--- src/rtl/speck_stream_frontend.sv ---
// speck_stream_frontend: assembles key/plaintext from a byte stream, starts the SPECK
// controller, then streams the captured ciphertext back out byte by byte.
module speck_stream_frontend #(
    parameter int TIMEOUT_CYCLES = 255
) (
    input  logic         clk,
    input  logic         rst_n,
    input  logic [7:0]   in_data,
    input  logic         in_valid,
    output logic         in_ready,
    output logic [7:0]   out_data,
    output logic         out_valid,
    input  logic         out_ready,
    output logic [127:0] key,
    output logic [127:0] plaintext,
    output logic         start,
    input  logic         finished,
    input  logic [127:0] ciphertext,
    output logic         busy,
    output logic         timeout_err
);
    typedef enum logic [1:0] {LOAD, START, WAIT, SEND} state_t;

    state_t       r_state;
    logic [4:0]   r_cnt;
    logic [15:0]  r_timer;
    logic [127:0] r_key;
    logic [127:0] r_pt;
    logic [127:0] r_sh;
    logic         r_start;
    logic         r_terr;

    assign in_ready    = r_state == LOAD;
    assign out_valid   = r_state == SEND;
    assign busy        = r_state != LOAD;
    assign out_data    = r_sh[127:120];
    assign key         = r_key;
    assign plaintext   = r_pt;
    assign start       = r_start;
    assign timeout_err = r_terr;

    always_ff @(posedge clk or negedge rst_n) begin
        if (!rst_n) begin
            r_state <= LOAD;
            r_cnt   <= 5'd0;
            r_timer <= 16'd0;
            r_key   <= 128'd0;
            r_pt    <= 128'd0;
            r_sh    <= 128'd0;
            r_start <= 1'b0;
            r_terr  <= 1'b0;
        end else begin
            r_start <= 1'b0;
            case (r_state)
                LOAD: if (in_valid) begin
                    // key and plaintext form one 256-bit shift register, first byte ends in key MSB
                    {r_key, r_pt} <= {r_key[119:0], r_pt, in_data};
                    r_cnt <= r_cnt + 5'd1;
                    if (r_cnt == 5'd0) r_terr <= 1'b0;
                    if (r_cnt == 5'd31) begin
                        r_state <= START;
                        r_start <= 1'b1;
                    end
                end
                START: begin
                    r_timer <= 16'd0;
                    r_state <= WAIT;
                end
                WAIT: if (finished) begin
                    r_sh    <= ciphertext;
                    r_state <= SEND;
                end else if (r_timer == 16'(TIMEOUT_CYCLES - 1)) begin
                    r_terr  <= 1'b1;
                    r_state <= LOAD;
                end else begin
                    r_timer <= r_timer + 16'd1;
                end
                SEND: if (out_ready) begin
                    r_sh  <= {r_sh[119:0], 8'd0};
                    r_cnt <= r_cnt + 5'd1;
                    if (r_cnt == 5'd15) begin
                        r_cnt   <= 5'd0;
                        r_state <= LOAD;
                    end
                end
                default: r_state <= LOAD;
            endcase
        end
    end
endmodule

--- config.mk ---
export PLATFORM = asap7
export DESIGN_NAME = speck_stream_frontend
export DESIGN_NICKNAME = d
export VERILOG_FILES = /design/src/rtl/speck_stream_frontend.sv
export SDC_FILE = /design/constraint.sdc
export NUM_CORES = 1
export LEC_CHECK = 0
export BUFFER_PORTS_ARGS = -buffer_cell BUFx2_ASAP7_75t_R
export CAP_MARGIN = 20
export CORE_AREA = 1 1 20.6 30.5
export CORNER = BC
export CTS_CLUSTER_DIAMETER = 10
export DETAILED_ROUTE_END_ITERATION = 6
export DIE_AREA = 0 0 21.6 31.5
export HOLD_SLACK_MARGIN = 3.0
export PLACE_DENSITY = 0.73
export SLEW_MARGIN = 20
export SYNTH_ARGS = -nofsm -noshare
export SYNTH_HDL_FRONTEND = slang
export SYNTH_SLANG_ARGS = --single-unit
export TNS_END_PERCENT = 100
--- constraint.sdc ---
# times in ps, capacitances in fF
create_clock -name clk -period 230 [get_ports clk]
set_clock_uncertainty 5 [all_clocks]
set_input_delay 46 -clock clk [delete_from_list [all_inputs] [get_ports clk]]
set_output_delay 46 -clock clk [all_outputs]
set_load 2 [all_outputs]
==> results by stage, run 1 <==
Detailed routing:
- After detailed routing, the number of vias per cell comes to 6.76.
- The first routing iteration left 569 violations.
- For this block, the via count after detailed routing is 21200.
- Dividing the detail-routed wire length by the instance count gives 2.24 µm.
- The first detailed-routing pass ran for 4 iterations.
- After detailed routing, the number of remaining DRC violations is 0.
- The number of antenna-violating nets in the routed design is 0.
- After detailed routing, the total wire length is 7020 µm.

Logic synthesis:
- The cell with the most instances after synthesis is DFFASRHQNx1.
- Of the synthesized area, sequential elements account for 53.6%.
- Of all cell types, the one taking the most synthesized area is DFFASRHQNx1.
- The synthesis-stage register bit count is 409.
- In this run the biggest area consumer among cell types represents 53.6% of the synthesized area.
- The total of warnings raised by yosys is 1.
- The netlist uses 30 different library cells.
- The fraction of registers with async set/reset is 100%.
- In the synthesized netlist the dominant register cell turns out to be DFFASRHQNx1.
- After synthesis the cells add up to 289 µm².
- After technology mapping, the gate count stands at 1952.
- The mean instance size in the synthesized netlist is 0.148 µm².
- The commonest cells after synthesis are DFFASRHQNx1 (409), NAND2x1 (375), OA21x2 (370).
- Ranked by total cell area, the synthesized netlist is headed by DFFASRHQNx1 (54%), OA21x2 (13%), NAND2x1 (11%).

Min path:
- The destination of the worst hold path is r_sh[8].
- The worst hold path cell count is 5.
- The startpoint of the tightest hold check path is ciphertext[8].
- The worst hold path belongs to the class input pin to flop.

Power:
- IR analysis of the VDD net gives a maximum drop of 14.7 mV.
- The static leakage is 197 nW.
- The power density over the cells is 37100 mW/mm².
- The completed layout was analyzed and its total power is 0.0135 W.

STA:
- The headroom to the max-slew limit is 60.2%.
- The count of endpoints failing hold in the final timing report came to 0.
- The achievable clock frequency is 4240 MHz.
- The final setup slack of the worst path is -5.93 ps.
- Setup repair after global routing could not meet its margin everywhere.
- Of the available clock period, the critical path in the final layout requires 103%.
- The final-report setup violation count is 36.
- The smallest hold slack is 6.80 ps.
- The smallest clock period supported by the final layout is computed as 236 ps.
- The measured slew at the worst slew-check pin is 127 ps.
- The number of slew-limit violations in the final report is 0.

Placed design:
- The global placement routability congestion is 0.603.
- Detailed placement finished with a half-perimeter wire length of 5210 µm.
- Port buffering added 409 buffers.
- The number of cells after detailed placement is 2923.
- Once placement finished, the instance area stood at 339 µm².
- The worst setup timing slack at the placement stage is 14.8 ps.

Global route:
- The via count of the first global-routing pass is 19500.
- The total routing usage reported by global routing is 12.1%.
- After global routing the overflow that remains totals 0.
- The first-pass GRT wire length is 10600 µm.
- Entering global routing, the biggest net connects 54 pins.

Cells and area:
- In the final layout, the share of cells above drive strength 1 is 38.0%.
- For this run, the number of standard cells in the final layout without fillers is 3135.
- After routing the design area is 362 µm².
- The sequential cell area in the final layout is 155 µm².
- The layout has 2871 filler cells.
- The multi-input combinational cells in the finished layout cover a total of 108 µm².
- Relative to the synthesized area, the layout overhead comes to 25.4%.
- 0 antenna diodes ended up in the layout.
- The total number of nets in the final design is 3047.

Run status:
- The flow ran to the end, but the final reports show violations.
- The checks that failed: setup timing.

Worst setup path:
- For the worst flop-to-flop path, the logic depth is 7.
- The reg2reg setup slack is -6 ps.
- The element type at the critical path end is a flop.
- Of all nets on the critical path, the largest fanout is 44.
- The startpoint identified for the worst register-to-register timing path is r_state[1].
- STA puts the critical path data required time at 279 ps.
- The endpoint identified for the worst register-to-register timing path is r_sh[125].
- The category of the critical setup timing path is flop to flop.
- Data on the critical path arrives at its endpoint at 285 ps.
- The worst setup path is launched from a flop.

Die:
- The die footprint is 680 µm².
- In this run the horizontal extent of the chip is 21.6 µm.
- In this run the count of I/O pins placed on the die edge is 410.
- In this run the vertical extent of the chip is 31.5 µm.
- The placeable core region is 570 µm².
- The initial core utilization is 50.7%.
- The floorplan has 108 rows.

Clocking:
- The clock tree from TritonCTS is done.
- The clock latency reported for the late side of the worst-skew pair is 72 ps.
- The clock slew seen by the registers of the worst setup and hold paths is 19 ps.
- The number of H-tree levels is 1.
- The total CTS buffers is 20.
- The root buffer cell is BUFx8.
- In this run the deepest clock path goes through 3 buffers.
- Counting every sink on the clock net gives 409.

Job:
- The tool flagged a number of max-cap violations equal to 0.
==> routing by layer <==
metal	global-route usage, %	routed length, µm	part of all wire, %	vias up
M5	2.36	194	2.8	0
M6	0	0	0	0
M2	26.5	2230	32	11900
M7	0	0	0	-
M4	4.52	939	13	192
M1	-	-	-	7686
M3	25.8	3660	52	1442
==> metrics by stage <==
stage | TNS [ps] | util [%]
detailed placement | 0 | 59.4
global placement | 0 | 59.4
global route | -37.3 | 63.6
floorplan | 0 | -
CTS | -2.67 | 63.1
finish | -101 | 63.6
==> cells in the final DEF, fill, tap and decap left out, types with 11 or more instances in the layout <==
cell type / n
OA21x2: 370
AO21x1: 14
BUFx6f: 25
TIEHIx1: 409
BUFx3: 48
BUFx16f: 18
NAND2x1: 374
BUFx4f: 12
OAI21x1: 133
OR3x1: 136
AND2x2: 11
INVx1: 290
BUFx2: 569
DFFASRHQNx1: 409
==> repair_timing <==
action,CTS,global route
hold endpoints to repair,169,2
cloned,1,3
pin swaps,1,4
setup buffers,6,5
hold buffers,161,1
resized for setup,6,38
endpoints found under the setup margin,3,211
==> flip-flops by register name, summed over array words and instances, names as in the netlist <==
signal and count:
key 128, plaintext 128, r_cnt 5, r_sh 128
r_state 2, r_timer 16, start 1, timeout_err 1
==> cell families after synthesis <==
kind of cell           share of synthesized area [%]
AND/OR/NAND/NOR                                 17.5
buffers and inverters                           8.99
AO/OA/AOI/OAI                                   19.7
XOR/XNOR                                       0.166
other                                         0.0151
flip-flops                                      53.6
==> final cells by class <==
type / count / share of cell area [%]
sequential: 409 / 42.8
multi-input combinational: 1110 / 29.9
timing repair buffer: 664 / 14.8
tie: 409 / 4.94
inverter: 292 / 3.54
clock buffer: 28 / 2.10
tap: 216 / 1.74
clock inverter: 7 / 0.229
==> where the power goes <==
part / switching [W] / internal (W)
Sequential: 0.000847 / 0.00441
Combinational: 0.00338 / 0.00295
Clock: 0.000931 / 0.000948
Total: 0.00516 / 0.00831
==> how the worst max path moves through the flow <==
| stage | startpoint | end | slack [ps] | cells after the start |
|---|---|---|---|---|
| 2_1_floorplan | r_timer[3] | r_timer[10] | 34 | 5 |
| 5_1_grt | r_state[1] | out_valid | -6 | 4 |
| 3_3_place_gp | r_state[1] | r_sh[47] | 17 | 6 |
| 6_report | r_state[1] | r_sh[125] | -6 | 7 |
| 4_1_cts | r_state[1] | in_ready | -3 | 4 |
| 3_5_place_dp | r_state[1] | r_sh[71] | 15 | 6 |
==> critical path, stage by stage, from the launching register on <==
cell and delay (ps):
DFFASRHQNx1 50, BUFx6f 19, BUFx6f 13, INVx1 13, AND3x2 29, NOR2x2 13
BUFx24 23, OAI21x1 23
Note: power is estimated with default switching activity, not from simulation.
==> run 2, diff against run 1 <==
==> constraint.sdc (replaced) <==
# times in ps, capacitances in fF
create_clock -name clk -period 230 [get_ports clk]
set_clock_uncertainty 5 [all_clocks]
set_input_delay 11.5 -clock clk [delete_from_list [all_inputs] [get_ports clk]]
set_output_delay 11.5 -clock clk [all_outputs]
set_load 2 [all_outputs]
==> results by stage, run 2 (synthesized netlist as in run 1, its figures left out) <==
Cells and area:
- The most frequent standard cell in the layout excluding fill and tap cells is BUFx2 (unchanged).
- The number of cells in the finished layout apart from fillers was 3560 (was 3135).
- The share of the core filled with cells in the final layout is 68.9% (was 63.6%).
- Commonest cells after routing, fill and taps aside: BUFx2 (994), DFFASRHQNx1 (409), TIEHIx1 (409) (was BUFx2 (569), DFFASRHQNx1 (409), TIEHIx1 (409)).
- The synthesis-to-layout area growth is 35.8% (was 25.4%).
- The total number of nets in the final design was 3472 (was 3047).
- The summed area of non-filler cells in the final layout is 392 µm² (was 362 µm²).
- The count of filler cells inserted in the layout is 2489 (was 2871).
- The fraction of final layout cells sized beyond drive strength 1 was 46.0% (was 38.0%).
- The number of antenna cells inserted came to 0 (unchanged).

Clocking:
- The clock tree from TritonCTS is done (unchanged).
- The clock latency reported for the late side of the worst-skew pair was 71 ps (was 72 ps).
- The maximum clock path buffer count was 3 (unchanged).
- The total CTS buffers is 20 (unchanged).
- The number of H-tree levels was 1 (unchanged).
- The total clock sinks is 409 (unchanged).
- The root buffer cell is BUFx8 (unchanged).
- The clock slew seen by the registers of the worst setup and hold paths is 25 ps (was 19 ps).

Placed design:
- The global placement routability congestion is 0.604 (was 0.603).
- The number of cells after detailed placement is 2926 (was 2923).
- The count of buffers from port buffering came to 409 (unchanged).
- The instance area at placement was 339 µm² (about the same).
- The post-detailed-placement half-perimeter wirelength is 5140 µm (was 5210 µm).

Min path:
- The path class of the lowest-slack min-delay path is input pin to flop (unchanged).

Power:
- The total chip power is 0.0139 W (was 0.0135 W).
- The maximum resistive drop on vdd came to 12.1 mV (was 14.7 mV).
- The power density over the cells came to 35500 mW/mm² (was 37100 mW/mm²).
- The static leakage is 215 nW (was 197 nW).

Detailed routing:
- The post-detailed-route DRC marker count is 0 (unchanged).
- The number of antenna-violating nets in the routed design is 0 (unchanged).
- The detailed-route via count is 23500 (was 21200).
- The overall routed net length came to 7800 µm (was 7020 µm).
- The ratio of routed vias to standard cells is 6.59 (was 6.76).
- The detailed-routing iteration count for the pre-antenna-repair pass was 4 (unchanged).
- The routed length per placed instance is 2.19 µm (was 2.24 µm).
- The number of violations reported at the end of detailed-routing iteration 0 came to 459 (was 569).

Die:
- The initial core utilization came to 50.7% (unchanged).
- The die footprint is 680 µm² (unchanged).
- The placement row count was 108 (unchanged).
- The width of the die was 21.6 µm (unchanged).
- The number of top-level pins was 410 (unchanged).
- The placeable core region was 570 µm² (unchanged).
- The overall die height is 31.5 µm (unchanged).

STA:
- The achievable clock frequency is 3870 MHz (was 4240 MHz).
- The smallest hold slack was 3.59 ps (was 6.80 ps).
- The minimum clock period after layout is 259 ps (was 236 ps).
- The final-report setup violation count is 42 (was 36).
- The number of slew-limit violations in the final report is 0 (unchanged).
- Unrepaired setup endpoints after global routing: yes (unchanged).
- The count of endpoints failing hold in the final timing report is 0 (unchanged).
- The headroom to the max-slew limit is 33.9% (was 60.2%).
- The final setup slack of the worst path came to -28.5 ps (was -5.93 ps).
- The ratio of final minimum period to clock period is 112% (was 103%).
- The measured slew at the worst slew-check pin is 211 ps (was 127 ps).

Worst setup path:
- The critical path data arrival time is 316 ps (was 285 ps).
- The category of the critical setup timing path was flop to flop (unchanged).
- The highest net fanout along the worst path is 64 (was 44).
- The data required time of the worst path is 288 ps (was 279 ps).
- The kind of start point of the critical path is a flop (unchanged).
- The element type at the critical path end is a flop (unchanged).

Global route:
- The largest net degree at the start of global routing is 68 (was 54).
- The remaining global-route overflow came to 0 (unchanged).
- The via count of the first global-routing pass came to 21900 (was 19500).
- The first-pass GRT wire length is 11700 µm (was 10600 µm).
- The total routing usage reported by global routing is 13.3% (was 12.1%).

Run status:
- Failing checks: setup timing (unchanged).
- Status: finished with violations (unchanged).

Job:
- The count of maximum capacitance violations was 0 (unchanged).
## run 2: cell types whose count changed in the layout (fill, tap and decap cells not counted), sizes merged
cell,before,now
INV,298,296
NOR2,6,7
CKINVDC,1,0
BUF,692,1119
## run 2: final timing paths
path	startpoint	endpoint	slack, ps	depth (start not counted)
min in group asynchronous	rst_n	r_sh[65]	15	6
setup reg to reg	r_state[0]	r_sh[76]	-29	6
hold reg to reg	key[98]	key[106]	36	2
setup / recovery	r_state[0]	r_sh[76]	-29	6
max in group asynchronous	rst_n	key[73]	113	8
hold / removal	ciphertext[113]	r_sh[113]	4	8
## run 2: worst max-delay path, stage by stage, from the launching register on
cell and delay, ps:
DFFASRHQNx1 54, OR2x6 28, BUFx10 18, NAND2x1 34, BUFx2 20, OA21x2 17, OAI21x1 7
## run 2: layout make-up
class | instances | area, µm² | share of cell area [%]
Inverter | 292 | 12.8 | 3.27
Sequential cell | 409 | 155 | 39.5
Tap cell | 216 | 6.30 | 1.60
Clock inverter | 4 | 0.350 | 0.0892
Timing Repair Buffer | 1088 | 83.3 | 21.2
Multi-Input combinational cell | 1111 | 109 | 27.8
Tie cell | 409 | 17.9 | 4.56
Clock buffer | 31 | 7.86 | 2.00
## run 2: report_power, final
part | switching (W) | internal, W | total, W
registers | 0.000863 | 0.00441 | 0.00527
clock network | 0.000913 | 0.000959 | 0.00187
logic | 0.00354 | 0.00324 | 0.00678
## run 2: metrics by stage
| step | worst slack [ps] | TNS (ps) |
|---|---|---|
| finish | -28.5 | -547 |
| global route | -13.0 | -151 |
| CTS | 1.11 | 0 |
| detailed placement | 9.12 | 0 |
| global placement | 15.7 | 0 |
| floorplan | 33.6 | 0 |
## run 2: timing repair
item,CTS,global route
endpoints found under the hold margin,449,4
hold buffers,583,4
setup buffers,0,11
endpoints found under the setup margin,0,87
resized for setup,0,39
## run 2: per-layer routing
metal | wire (µm) | up-vias | GRT usage [%]
M3 | 4040 | 1901 | 28.9
M1 | - | 8537 | -
M2 | 2340 | 12800 | 28.4
M6 | 2 | 2 | 0
M4 | 1120 | 250 | 4.79
M5 | 281 | 4 | 3.07
M7 | 8 | - | 0.122
